File: src/rtl/regfile_pkg.sv
// Shared types and default widths for the register-file command driver.
// Contents: command opcodes, driver FSM states, default data/index widths.
package regfile_pkg;

  localparam int unsigned REGFILE_DATA_WIDTH  = 16;
  localparam int unsigned REGFILE_INDEX_WIDTH = 2;

  typedef enum logic [1:0] {
    OP_READ  = 2'd0,
    OP_WRITE = 2'd1,
    OP_COPY  = 2'd2,
    OP_ADDI  = 2'd3
  } regfile_op_t;

  typedef enum logic [1:0] {
    IDLE = 2'd0,
    RD   = 2'd1,
    WR   = 2'd2,
    RESP = 2'd3
  } driver_state_t;

endpackage

File: src/rtl/regfile_driver.sv
// regfile_driver: command-driven initiator for register_file.
// Takes one command at a time (valid/ready), sequences the register file's
// read port A and write port, and returns one response (valid/ready).
//
// Ports:
//   clk, reset           clock, synchronous active-high reset
//   cmd_valid/cmd_ready  command handshake
//   cmd_op/dst/src/imm   command fields (READ, WRITE, COPY, ADDI)
//   rsp_valid/rsp_ready  response handshake
//   rsp_data             read value or value written
//   rf_read_index_a      to register_file read_index_a
//   rf_read_data_a       from register_file read_data_a (combinational)
//   rf_write_index/data/enable  to register_file write port
//   rsp_zero, rsp_carry  only when REGFILE_DRIVER_FLAGS_EN is defined
//
// Build option: `define REGFILE_DRIVER_FLAGS_EN adds rsp_zero / rsp_carry.
module regfile_driver
  import regfile_pkg::*;
#(
  parameter int unsigned DATA_WIDTH  = REGFILE_DATA_WIDTH,
  parameter int unsigned INDEX_WIDTH = REGFILE_INDEX_WIDTH
) (
  input  logic                   clk,
  input  logic                   reset,
  input  logic                   cmd_valid,
  output logic                   cmd_ready,
  input  logic [1:0]             cmd_op,
  input  logic [INDEX_WIDTH-1:0] cmd_dst,
  input  logic [INDEX_WIDTH-1:0] cmd_src,
  input  logic [DATA_WIDTH-1:0]  cmd_imm,
  output logic                   rsp_valid,
  input  logic                   rsp_ready,
  output logic [DATA_WIDTH-1:0]  rsp_data,
  output logic [INDEX_WIDTH-1:0] rf_read_index_a,
  input  logic [DATA_WIDTH-1:0]  rf_read_data_a,
  output logic [INDEX_WIDTH-1:0] rf_write_index,
  output logic [DATA_WIDTH-1:0]  rf_write_data,
  output logic                   rf_write_enable
`ifdef REGFILE_DRIVER_FLAGS_EN
  ,
  output logic                   rsp_zero,
  output logic                   rsp_carry
`endif
);

  localparam int unsigned SUM_W = DATA_WIDTH + 1;

  driver_state_t          state_q, state_d;
  regfile_op_t            op_q, op_d;
  logic [INDEX_WIDTH-1:0] dst_q, dst_d;
  logic [INDEX_WIDTH-1:0] rd_idx_q, rd_idx_d;
  logic [INDEX_WIDTH-1:0] wr_idx_q, wr_idx_d;
  logic [DATA_WIDTH-1:0]  imm_q, imm_d;
  logic [DATA_WIDTH-1:0]  wr_data_q, wr_data_d;
  logic [DATA_WIDTH-1:0]  rsp_data_q, rsp_data_d;
  logic                   cmd_ready_q, rsp_valid_q, wr_en_q;
  logic [DATA_WIDTH-1:0]  alu_sum_c;

  // ALU for ADDI: wrapping add of read data and latched immediate
`ifdef REGFILE_DRIVER_FLAGS_EN
  logic alu_carry_c;
  logic carry_q, carry_d;
  logic rsp_zero_q, rsp_zero_d;
  logic rsp_carry_q, rsp_carry_d;
  assign {alu_carry_c, alu_sum_c} = SUM_W'(rf_read_data_a) + SUM_W'(imm_q);
`else
  assign alu_sum_c = rf_read_data_a + imm_q;
`endif

  // Next-state and datapath updates
  always_comb begin
    state_d    = state_q;
    op_d       = op_q;
    dst_d      = dst_q;
    imm_d      = imm_q;
    rd_idx_d   = rd_idx_q;
    wr_idx_d   = wr_idx_q;
    wr_data_d  = wr_data_q;
    rsp_data_d = rsp_data_q;
`ifdef REGFILE_DRIVER_FLAGS_EN
    carry_d     = carry_q;
    rsp_zero_d  = rsp_zero_q;
    rsp_carry_d = rsp_carry_q;
`endif
    case (state_q)
      IDLE: begin
        if (cmd_valid) begin
          op_d  = regfile_op_t'(cmd_op);
          dst_d = cmd_dst;
          imm_d = cmd_imm;
`ifdef REGFILE_DRIVER_FLAGS_EN
          carry_d = 1'b0;
`endif
          if (regfile_op_t'(cmd_op) == OP_WRITE) begin
            state_d   = WR;
            wr_idx_d  = cmd_dst;
            wr_data_d = cmd_imm;
          end else begin
            state_d  = RD;
            rd_idx_d = cmd_src;
          end
        end
      end
      RD: begin
        // Read data is captured here, so src==dst sees the pre-write value
        if (op_q == OP_READ) begin
          state_d    = RESP;
          rsp_data_d = rf_read_data_a;
`ifdef REGFILE_DRIVER_FLAGS_EN
          rsp_zero_d  = (rf_read_data_a == '0);
          rsp_carry_d = 1'b0;
`endif
        end else begin
          state_d   = WR;
          wr_idx_d  = dst_q;
          wr_data_d = (op_q == OP_ADDI) ? alu_sum_c : rf_read_data_a;
`ifdef REGFILE_DRIVER_FLAGS_EN
          carry_d = (op_q == OP_ADDI) ? alu_carry_c : 1'b0;
`endif
        end
      end
      WR: begin
        state_d    = RESP;
        rsp_data_d = wr_data_q;
`ifdef REGFILE_DRIVER_FLAGS_EN
        rsp_zero_d  = (wr_data_q == '0);
        rsp_carry_d = carry_q;
`endif
      end
      RESP: begin
        if (rsp_ready) state_d = IDLE;
      end
      default: state_d = IDLE;
    endcase
  end

  // State and registered outputs; handshake/enable outputs follow the next state
  always_ff @(posedge clk) begin
    if (reset) begin
      state_q     <= IDLE;
      op_q        <= OP_READ;
      dst_q       <= '0;
      imm_q       <= '0;
      rd_idx_q    <= '0;
      wr_idx_q    <= '0;
      wr_data_q   <= '0;
      rsp_data_q  <= '0;
      cmd_ready_q <= 1'b1;
      rsp_valid_q <= 1'b0;
      wr_en_q     <= 1'b0;
`ifdef REGFILE_DRIVER_FLAGS_EN
      carry_q     <= 1'b0;
      rsp_zero_q  <= 1'b0;
      rsp_carry_q <= 1'b0;
`endif
    end else begin
      state_q     <= state_d;
      op_q        <= op_d;
      dst_q       <= dst_d;
      imm_q       <= imm_d;
      rd_idx_q    <= rd_idx_d;
      wr_idx_q    <= wr_idx_d;
      wr_data_q   <= wr_data_d;
      rsp_data_q  <= rsp_data_d;
      cmd_ready_q <= (state_d == IDLE);
      rsp_valid_q <= (state_d == RESP);
      wr_en_q     <= (state_d == WR);
`ifdef REGFILE_DRIVER_FLAGS_EN
      carry_q     <= carry_d;
      rsp_zero_q  <= rsp_zero_d;
      rsp_carry_q <= rsp_carry_d;
`endif
    end
  end

  assign cmd_ready       = cmd_ready_q;
  assign rsp_valid       = rsp_valid_q;
  assign rsp_data        = rsp_data_q;
  assign rf_read_index_a = rd_idx_q;
  assign rf_write_index  = wr_idx_q;
  assign rf_write_data   = wr_data_q;
  assign rf_write_enable = wr_en_q;
`ifdef REGFILE_DRIVER_FLAGS_EN
  assign rsp_zero  = rsp_zero_q;
  assign rsp_carry = rsp_carry_q;
`endif

endmodule

File: config.mk
export PLATFORM = ihp-sg13g2
export DESIGN_NAME = regfile_driver
export DESIGN_NICKNAME = d
export VERILOG_FILES = /design/src/rtl/regfile_pkg.sv /design/src/rtl/regfile_driver.sv
export SDC_FILE = /design/constraint.sdc
export NUM_CORES = 1
export LEC_CHECK = 0
export BUFFER_PORTS_ARGS = -buffer_cell sg13g2_buf_1
export CORE_MARGIN = 20
export CORE_UTILIZATION = 60
export CTS_CLUSTER_DIAMETER = 150
export DETAILED_ROUTE_END_ITERATION = 12
export GPL_ROUTABILITY_DRIVEN = 0
export PLACE_DENSITY_LB_ADDON = 0.25
export SLEW_MARGIN = 0
export SYNTH_ARGS = -nofsm -noshare
export SYNTH_HDL_FRONTEND = slang
export SYNTH_SLANG_ARGS = --single-unit
export TNS_END_PERCENT = 30
File: constraint.sdc
create_clock -name clk -period 2.8 [get_ports clk]
set_input_delay 0.42 -clock clk [delete_from_list [all_inputs] [get_ports clk]]
set_output_delay 0.42 -clock clk [all_outputs]
set_load 0.005 [all_outputs]
==> out/metrics.yaml, run 1 <==
status:
  status: "complete, but fails checks"
  violations: "max-fanout violations"
route:
  ant_nets: 0
  wirelength_um: 15400
  drt_iter0_markers: 239
  viasPerCell: 5.68
  drt_first_pass_iters: 4
  post_drt_wl_per_cell_um: 23.4
  drc: 0
  num_vias: 3733
setup_path:
  worstReg2RegEnd: "rf_write_data[14]"
  cp_data_required_time_ps: 3000
  critPathKind: "reg -> reg"
  r2r_slack_ps: 740
  crit_path_start_kind: "register"
  r2r_start: "imm_q[1]"
  rr_worst_depth: 11
  worst_setup_path_end_kind: "register"
  worstPathArrival_ps: 2260
  crit_fanout: 6
sta:
  setup_viol: 0
  slew_violations: 0
  final.setup_skew_ps: 2.87
  fin_crit_ps: 2060
  hold_violations: 0
  drv_fanout: 1
  grt_setup_unrepaired: "false"
  fin_tns_setup_ps: 0
  whs_ps: 263
  timing.fmax_mhz: 486
  relSlewSlack_pct: 82.6
  timing.final.crit_share_pct: 73.5
  worst_pin_slew_ps: 437
clock_tree:
  post_cts_resized: 0
  clk_latency_ps: 330
  cts_hold_buffers: 0
  clkTransAtPathRegs_ps: 30
  cts_setup_buffers: 0
  cts_root_buf: "buf_4"
  cts_made_buffers: 17
  htree_levels: 4
  cts_buffer_depth: 2
  numClockSinks: 61
  cts_tree: "done"
floorplan:
  dieArea_um2: 21900
  start_util_pct: 63.7
  coreArea_um2: 11000
  io_pins: 81
  die_w_um: 148
  tap_cells: 0
  die_h_um: 148
  rows: 27
logic_synthesis:
  yosys_warnings: 1
  ys_types: 32
  syn_area_um2: 6990
  synth-seq-area-share_pct: 42.7
  syn-instance-count: 504
  syn_avg_cell_area_um2: 13.9
  ys_ff_latch: 61
placement:
  dpl-instance-area_um2: 7930
  dp_hpwl_um: 12200
  numPortBuffers: 80
global_routing:
  grt_max_degree: 17
  grtUsageTotal_pct: 9.90
  grt_pass1_vias: 3782
  grt-ovfl-total: 0
  grt_pass1_wl_um: 24400
  grt_antenna_before_repair: 0
min_path:
  min_path_type: "in -> reg"
  holdPathEnd: "rf_read_index_a[0]"
  hold_depth: 3
  hold_path_startpoint: "cmd_src[0]"
power_and_ir_drop:
  power_mw: 2.58
  p_per_area_nw_per_um2: 309
  leakage_nw: 204
  peakVddDrop_uv: 3710
layout:
  area_delta_synth_final_pct: 19.3
  layout-drive-gt1-share_pct: 3.35
  design_area_um2: 8340
  fin_util_pct: 76.0
  finalNetCount: 698
  num_antenna_cells: 0
run:
  drv_cap: 0
==> per-layer routing <==
| layer | wire length (um) | up-vias | part of all wire (%) | global-route usage (%) |
|---|---|---|---|---|
| Metal2 | 8300 | 1667 | 54 | 25.7 |
| Metal1 | - | 1961 | - | - |
| Metal5 | 16 | - | 0.10 | 0 |
| Metal3 | 6360 | 103 | 41 | 14.9 |
| Metal4 | 733 | 2 | 4.8 | 0.405 |
==> worst max-delay path: stages, from the launching register on <==
cell and delay [ps]:
dfrbpq_1 210, a22oi_1 160, o21ai_1 110, a21o_1 130, a221oi_1 390, a221oi_1 190, or3_1 230, a21oi_1 100
a21o_1 130, or4_1 90, nand4_1 110, a21oi_1 90
==> layout by cell type (no fill, tap or decap), drive strengths merged, types with 2 or more instances in the layout <==
| master | instances |
|---|---|
| and3 | 3 |
| and4 | 2 |
| a221oi | 5 |
| mux2 | 16 |
| buf | 127 |
| a21oi | 63 |
| nand4 | 3 |
| nand3 | 11 |
| a21o | 10 |
| nor3 | 27 |
| tiehi | 61 |
| xnor2 | 20 |
| o21ai | 25 |
| nor2 | 81 |
| xor2 | 6 |
| inv | 22 |
| nor2b | 2 |
| nand2 | 88 |
| a22oi | 3 |
| nand2b | 7 |
| or2 | 2 |
| dfrbpq | 61 |
| and2 | 9 |
==> stage by stage <==
stage          setup slack, ps  cells
6_report                   742    657
2_1_floorplan              913    564
5_1_grt                    603    657
3_5_place_dp               486    637
4_1_cts                    793    657
3_3_place_gp               574    637
==> area by class of cell <==
type                            count  area [um^2]
Multi-Input combinational cell    386         3590
Sequential cell                    61         2990
Fill cell                         521         2630
Timing Repair Buffer              110          802
Tie cell                           61          443
Clock buffer                       17          392
Inverter                           19          105
Clock inverter                      3         16.3
==> cell usage after synthesis <==
cell / count / area share, %
or3_1: 1 / 0.18
nor3_1: 27 / 3.5
buf_2: 2 / 0.26
nand2_1: 88 / 9.1
and2_1: 8 / 1.0
buf_1: 33 / 3.4
nand2b_1: 7 / 0.91
inv_2: 1 / 0.10
inv_1: 18 / 1.4
buf_4: 1 / 0.21
a221oi_1: 5 / 1.0
nand3b_1: 1 / 0.18
nand3_1: 11 / 1.4
a21o_1: 9 / 1.6
buf_8: 1 / 0.34
xor2_1: 6 / 1.2
nor2b_1: 2 / 0.26
a22oi_1: 3 / 0.47
o21ai_1: 25 / 3.2
dfrbpq_1: 61 / 43
or4_1: 1 / 0.21
nand4_1: 3 / 0.47
a21o_2: 1 / 0.21
xnor2_1: 20 / 4.2
nor2_1: 81 / 8.4
tiehi: 1 / 0.10
and2_2: 1 / 0.16
or2_1: 2 / 0.26
and3_1: 3 / 0.55
a21oi_1: 63 / 8.2
and4_1: 2 / 0.42
mux2_1: 16 / 4.2
==> report_power, final <==
| group | total, mW | internal [mW] | switching (mW) |
|---|---|---|---|
| Combinational | 0.488 | 0.189 | 0.299 |
| Clock | 0.680 | 0.433 | 0.247 |
| Sequential | 1.41 | 1.35 | 0.0574 |
==> sequential cells by signal (all words and copies together), names as in the netlist <==
| name | cells |
|---|---|
| rf_write_data | 16 |
| rsp_valid | 1 |
| rf_write_enable | 1 |
| cmd_ready | 1 |
| state_q | 2 |
| rf_write_index | 2 |
| imm_q | 16 |
| rf_read_index_a | 2 |
| rsp_data | 16 |
| op_q | 2 |
| dst_q | 2 |
==> logic make-up after synthesis <==
logic type / count (synthesis) / synth area share, %
muxes: 16 / 4.15
other: 1 / 0.104
DFF: 61 / 42.7
buffers and inverters: 56 / 5.74
xor gates and xnor gates: 26 / 5.40
and+or+nand+nor: 238 / 27.1
AOI/OAI and AO/OA: 106 / 14.8
==> how the worst max path moves through the flow <==
stage / startpoint / end / slack, ps / cells after the start
2_1_floorplan: rf_read_data_a[1] / rf_write_data[14] / 910 / 13
5_1_grt: imm_q[1] / rf_write_data[14] / 600 / 11
4_1_cts: imm_q[1] / rf_write_data[14] / 790 / 11
6_report: imm_q[1] / rf_write_data[14] / 740 / 11
3_3_place_gp: rf_read_data_a[0] / rf_write_data[15] / 570 / 12
3_5_place_dp: rf_read_data_a[0] / rf_write_data[14] / 490 / 12
No activity file was read; power rests on OpenSTA's default activity.
==> run 2, diff against run 1 <==
--- a/config.mk
+++ b/config.mk
@@ -7,7 +7,7 @@
 export LEC_CHECK = 0
 export BUFFER_PORTS_ARGS = -buffer_cell sg13g2_buf_1
 export CORE_MARGIN = 20
-export CORE_UTILIZATION = 60
+export CORE_UTILIZATION = 51
 export CTS_CLUSTER_DIAMETER = 150
 export DETAILED_ROUTE_END_ITERATION = 12
 export GPL_ROUTABILITY_DRIVEN = 0
==> constraint.sdc (replaced) <==
create_clock -name clk -period 1.72 [get_ports clk]
set_input_delay 0.258 -clock clk [delete_from_list [all_inputs] [get_ports clk]]
set_output_delay 0.258 -clock clk [all_outputs]
set_load 0.005 [all_outputs]
==> run 2 against run 1 <==
  * The run ends with max-fanout violations, negative setup slack unresolved
  * Fmax up 12%
  * Sequential cell count did not move
  * Final cell count increased by 6.4%
  * Combinational power rose by 71%
  * Via count rose by 4.4%
  * Sequential share of layout area decreased by 1.3 points
  * Sequential power increased by 62%
==> out/metrics.yaml, run 2 (same netlist as run 1, synthesis figures left out) <==
sta:
  relSlewSlack_pct: 84.6  # +2.0 points
  worst_pin_slew_ps: 387  # -49.8 ps
  hold_violations: 0  # unchanged
  fin_tns_setup_ps: -428  # -428 ps
  whs_ps: 103  # -160 ps
  setup_viol: 5  # +5
  finalWorstSetupSlack_ps: -110  # -853 ps
  grt_setup_unrepaired: "true"
  slew_violations: 0  # unchanged
  timing.fmax_mhz: 546  # +12%
  timing.final.crit_share_pct: 106  # +33 points
  final.setup_skew_ps: 2.94  # +0.0734 ps
  fin_crit_ps: 1830  # -227 ps
  drv_fanout: 1  # unchanged
floorplan:
  tap_cells: 0  # unchanged
  die_h_um: 157  # +6.2%
  die_w_um: 157  # +6.2%
  start_util_pct: 52.9  # -11 points
  rows: 30  # +11%
  coreArea_um2: 13200  # +21%
  dieArea_um2: 24700  # +13%
  io_pins: 81  # unchanged
layout:
  area_delta_synth_final_pct: 24.0
  fin_cells: 699  # +6.4%
  finalNetCount: 740  # +6.0%
  layout_commonest_cell: "buf_1"
  final_cell_mix: "148 x buf_1, 88 x nand2_1, 79 x nor2_1, 62 x a21oi_1, 61 x tiehi"
  fillers: 748  # +44%
  multi_input_area_um2: 3610  # +0.35%
  seqCellArea_um2: 2990  # +0.12%
  layout-drive-gt1-share_pct: 4.15  # +0.80 points
  num_antenna_cells: 0  # unchanged
power_and_ir_drop:
  p_per_area_nw_per_um2: 490  # +59%
  p_sw_mw: 1.00  # +66%
  internal-power_mw: 3.24  # +64%
  peakVddDrop_uv: 8620  # +130%
  p_clk_share_pct: 26.4  # about the same
  swShare_pct: 23.6  # +0.23 points
  p_seq_share_pct: 54.0  # -0.7 points
  pwr-share-comb_pct: 19.6  # +0.7 points
  leakage_nw: 312  # +53%
clock_tree:
  cts_tree: "done"
  clkTransAtPathRegs_ps: 30  # about the same
  cts_root_buf: "buf_4"
  cts_buffer_depth: 2  # unchanged
  numClockSinks: 61  # unchanged
  cts_made_buffers: 17  # unchanged
  clk_latency_ps: 330  # about the same
  htree_levels: 4  # unchanged
setup_path:
  critPathKind: "reg -> reg"
  worstPathArrival_ps: 2030  # -230 ps
  crit_fanout: 7  # +1
  crit_path_start_kind: "register"
  worst_setup_path_end_kind: "register"
  cp_data_required_time_ps: 1920  # -1080 ps
global_routing:
  grt_pass1_wl_um: 24500  # +0.29%
  grt-ovfl-total: 0  # unchanged
  grt_antenna_before_repair: 0  # unchanged
  grt_pass1_vias: 3788  # +0.16%
  grtUsageTotal_pct: 8.92  # -0.98 points
  grt_max_degree: 17  # unchanged
route:
  drt_iter0_markers: 263  # +10%
  num_vias: 3898  # +4.4%
  ant_nets: 0  # unchanged
  viasPerCell: 5.58  # -1.9%
  wirelength_um: 15800  # +2.2%
  drt_first_pass_iters: 4  # unchanged
  drc: 0  # unchanged
  post_drt_wl_per_cell_um: 22.5  # -3.9%
placement:
  place_ws_ps: -236  # -722 ps
  dp_hpwl_um: 12600  # +3.2%
  place_inst: 676  # +6.1%
  numPortBuffers: 80  # unchanged
status:
  status: "complete, but fails checks"
  violations: "max-fanout violations, negative setup slack"
run:
  drv_cap: 0  # unchanged
min_path:
  min_path_type: "in -> reg"
==> run 2: cell count changes in the layout (fill, tap and decap cells not counted), sizes merged <==
cell,before,now
buf,127,169
==> run 2: final timing paths <==
path                                          from  cells past startpoint                  to  slack [ps]
worst max-delay path                      imm_q[1]                     13   rf_write_data[13]        -110
worst min-delay path                     cmd_op[1]                      3             op_q[1]         100
worst max register to register            imm_q[1]                     13   rf_write_data[13]        -110
worst min register to register  rf_read_index_a[0]                      2  rf_read_index_a[0]         300
==> run 2: timing repair <==
action                     CTS  global route
hold buffers                 0             0
setup endpoints to repair    5             9
setup buffers                3             1
pin swaps                   11            12
resized for setup            3             3
==> run 2: layout make-up <==
| type | instances | share of cell area, % |
|---|---|---|
| repair buffers | 152 | 12.9 |
| clock inverters | 3 | 0.188 |
| inverters | 19 | 1.21 |
| flip-flops and latches | 61 | 34.5 |
| multi-input cells | 386 | 41.6 |
| clock buffers | 17 | 4.52 |
| tie cells | 61 | 5.11 |
==> run 2: power by group through the flow <==
stage                     logic (mW)  registers (mW)  clock network (mW)
after detailed placement       0.827            2.31                   0
after CTS                      0.835            2.29                1.15
final                          0.833            2.29                1.12
after global routing           0.938            2.31                1.21
after global placement         0.809            2.30                   0
after floorplan                0.521            2.29                   0
==> run 2: through the flow <==
step / total power [mW] / cell area [um^2] / utilization [%]
CTS: 4.27 / 8660 / 65.5
global route: 4.46 / 8670 / 65.6
global placement: 3.11 / 8220 / 62.2
finish: 4.25 / 8670 / 65.6
floorplan: 2.81 / 7430 / -
detailed placement: 3.14 / 8220 / 62.2
==> run 2: routing by layer <==
| layer | routed length, um | global-route usage [%] |
|---|---|---|
| Metal3 | 6600 | 13.5 |
| Metal2 | 8310 | 23.2 |
| Metal4 | 766 | 0.188 |
| Metal5 | 74 | 0 |
==> run 2: worst max-delay path, cell delays in order, from the launching register on <==
cell and delay (ps):
dfrbpq_2 190, a22oi_1 120, o21ai_1 130, a21o_1 130, a221oi_1 180, buf_4 170
a221oi_1 80, or3_1 200, buf_1 100, xnor2_1 90, nor2_1 80, xnor2_1 80
o21ai_1 90, o21ai_1 60
==> run 3, diff against run 2 <==
--- a/config.mk
+++ b/config.mk
@@ -6,7 +6,8 @@
 export NUM_CORES = 1
 export LEC_CHECK = 0
 export BUFFER_PORTS_ARGS = -buffer_cell sg13g2_buf_1
-export CORE_MARGIN = 20
+export CAP_MARGIN = 25
+export CORE_MARGIN = 22
 export CORE_UTILIZATION = 51
 export CTS_CLUSTER_DIAMETER = 150
 export DETAILED_ROUTE_END_ITERATION = 12
==> run 3 against run 2 <==
  * The flow still finishes with violations (max-fanout violations, negative setup slack)
  * First-iteration DRC count up 4.6%
  * Final area rose by 0.92%
  * Routed wire length fell by 1.0%
  * Clock skew grew 2.6 ps
  * Global-route usage decreased by 0.63 points
  * Sequential cell count did not move
  * Largest cell class unchanged
==> out/metrics.yaml, run 3 (same netlist as run 1, synthesis figures left out) <==
setup_path:
  critPathKind: "reg -> reg"
  slowest_delay_ps: 190  # about the same
  crit_fanout: 4  # -3
  crit_chain: "buf_1 > inv_1 > a221oi_1 > o21ai_1 > o21ai_1 > a21o_1 > a21oi_1 > a21o_2 > a21o_1 > o21ai_1 > nand4_1 > a21oi_1"
  crit_slowest_cell: "dfrbpq_2"
  cpMostUsedCell: "o21ai_1"
  worst_setup_path_end_kind: "register"
  crit_path_start_kind: "register"
  cp_data_required_time_ps: 1920  # about the same
  worstPathArrival_ps: 1960  # -70 ps
floorplan:
  die_h_um: 161  # +2.5%
  coreArea_um2: 13200  # unchanged
  start_util_pct: 52.9  # unchanged
  io_pins: 81  # unchanged
  tap_cells: 0  # unchanged
  dieArea_um2: 25900  # +5.2%
  rows: 30  # unchanged
  die_w_um: 161  # +2.5%
run:
  drv_cap: 0  # unchanged
sta:
  timing.fmax_mhz: 570  # +4.3%
  worst_pin_slew_ps: 362  # -25.2 ps
  whs_ps: 108  # +4.44 ps
  drv_fanout: 1  # unchanged
  final.setup_skew_ps: 5.51  # +2.56 ps
  fin_crit_ps: 1760  # -74.7 ps
  slew_violations: 0  # unchanged
  grt_setup_unrepaired: "true"
  relSlewSlack_pct: 85.6  # +1.0 points
  timing.final.crit_share_pct: 102  # -4.3 points
  finalWorstSetupSlack_ps: -35.6  # +74.7 ps
  hold_violations: 0  # unchanged
  setup_viol: 3  # -2
clock_tree:
  cts_hold_buffers: 0  # unchanged
  numClockSinks: 61  # unchanged
  clkTransAtPathRegs_ps: 30  # about the same
  cts_root_buf: "buf_4"
  htree_levels: 4  # unchanged
  clk_latency_ps: 330  # about the same
  cts_buffer_depth: 2  # unchanged
  cts_tree: "done"
  cts_made_buffers: 17  # unchanged
route:
  drt_first_pass_iters: 5  # +1
  viasPerCell: 5.48  # -1.7%
  num_vias: 3865  # -0.85%
  ant_nets: 0  # unchanged
  post_drt_wl_per_cell_um: 22.1  # -1.8%
  drc: 0  # unchanged
  drt_iter0_markers: 275  # +4.6%
  wirelength_um: 15600  # -1.0%
global_routing:
  grt_max_degree: 17  # unchanged
  grtUsageTotal_pct: 8.30  # -0.63 points
  grt_antenna_before_repair: 0  # unchanged
  grt_pass1_wl_um: 24600  # +0.29%
  grt-ovfl-total: 0  # unchanged
  grt_pass1_vias: 3867  # +2.1%
placement:
  numPortBuffers: 80  # unchanged
  place_inst: 676  # unchanged
  dp_hpwl_um: 12400  # -1.5%
  place_ws_ps: -152  # +83.8 ps
layout:
  area_delta_synth_final_pct: 25.2
  fin_cells: 705  # +0.86%
  final_cell_mix: "149 x buf_1, 87 x nand2_1, 80 x nor2_1, 61 x tiehi, 59 x a21oi_1"
  layout-drive-gt1-share_pct: 5.67  # +1.5 points
  layout_commonest_cell: "buf_1"
  finalNetCount: 746  # +0.81%
  num_antenna_cells: 0  # unchanged
  fillers: 703  # -6.0%
status:
  violations: "max-fanout violations, negative setup slack"
  status: "complete, but fails checks"
power_and_ir_drop:
  peakVddDrop_uv: 4450  # -48%
  leakage_nw: 317  # +1.5%
  p_per_area_nw_per_um2: 486  # -0.88%
min_path:
  min_path_type: "in -> reg"
## run 3: power breakdown
part	internal (mW)	switching, mW
sequential	2.20	0.0881
clock	0.704	0.412
combinational	0.343	0.499
## run 3: cell type report
class | count | area [um^2] | area share [%]
clock buffer | 17 | 392 | 4.48
multi-input combinational | 386 | 3640 | 41.6
tie | 61 | 443 | 5.06
inverter | 19 | 105 | 1.20
sequential | 61 | 2990 | 34.2
clock inverter | 3 | 16.3 | 0.187
timing repair buffer | 158 | 1160 | 13.3
## run 3: critical path: cells and delay by family (launching register included)
family	cells	cell delay, ps
simple gates	1	130
compound gates	9	1180
flops	1	190
buf+inv	2	130
## run 3: per-stage QoR
stage	instance area [um^2]	setup TNS, ps	power, mW	util [%]
global route	8750	-862	4.46	66.2
floorplan	7430	0	2.81	-
global placement	8220	-653	3.11	62.1
CTS	8680	0	4.27	65.6
finish	8750	-58.5	4.25	66.2
detailed placement	8220	-787	3.14	62.1
## run 3: final timing paths
path,startpoint,cells past startpoint,end,slack (ps)
worst max-delay path,imm_q[1],12,rf_write_data[14],-40
worst min-delay path,cmd_imm[0],3,imm_q[0],110
worst max register to register,imm_q[1],12,rf_write_data[14],-40
worst min register to register,rf_read_index_a[1],2,rf_read_index_a[1],300
## run 3: per-layer routing
layer	up-vias	GRT usage, %	wire length, um
Metal1	2054	-	-
Metal5	-	0	49
Metal4	4	0.141	909
Metal2	1677	21.4	7930
Metal3	130	12.7	6700
## run 3: repair_timing
item,in CTS,in global routing
resized for setup,9,7
setup endpoints to repair,3,7
cloned,0,0
pin swaps,14,14
setup buffers,2,7
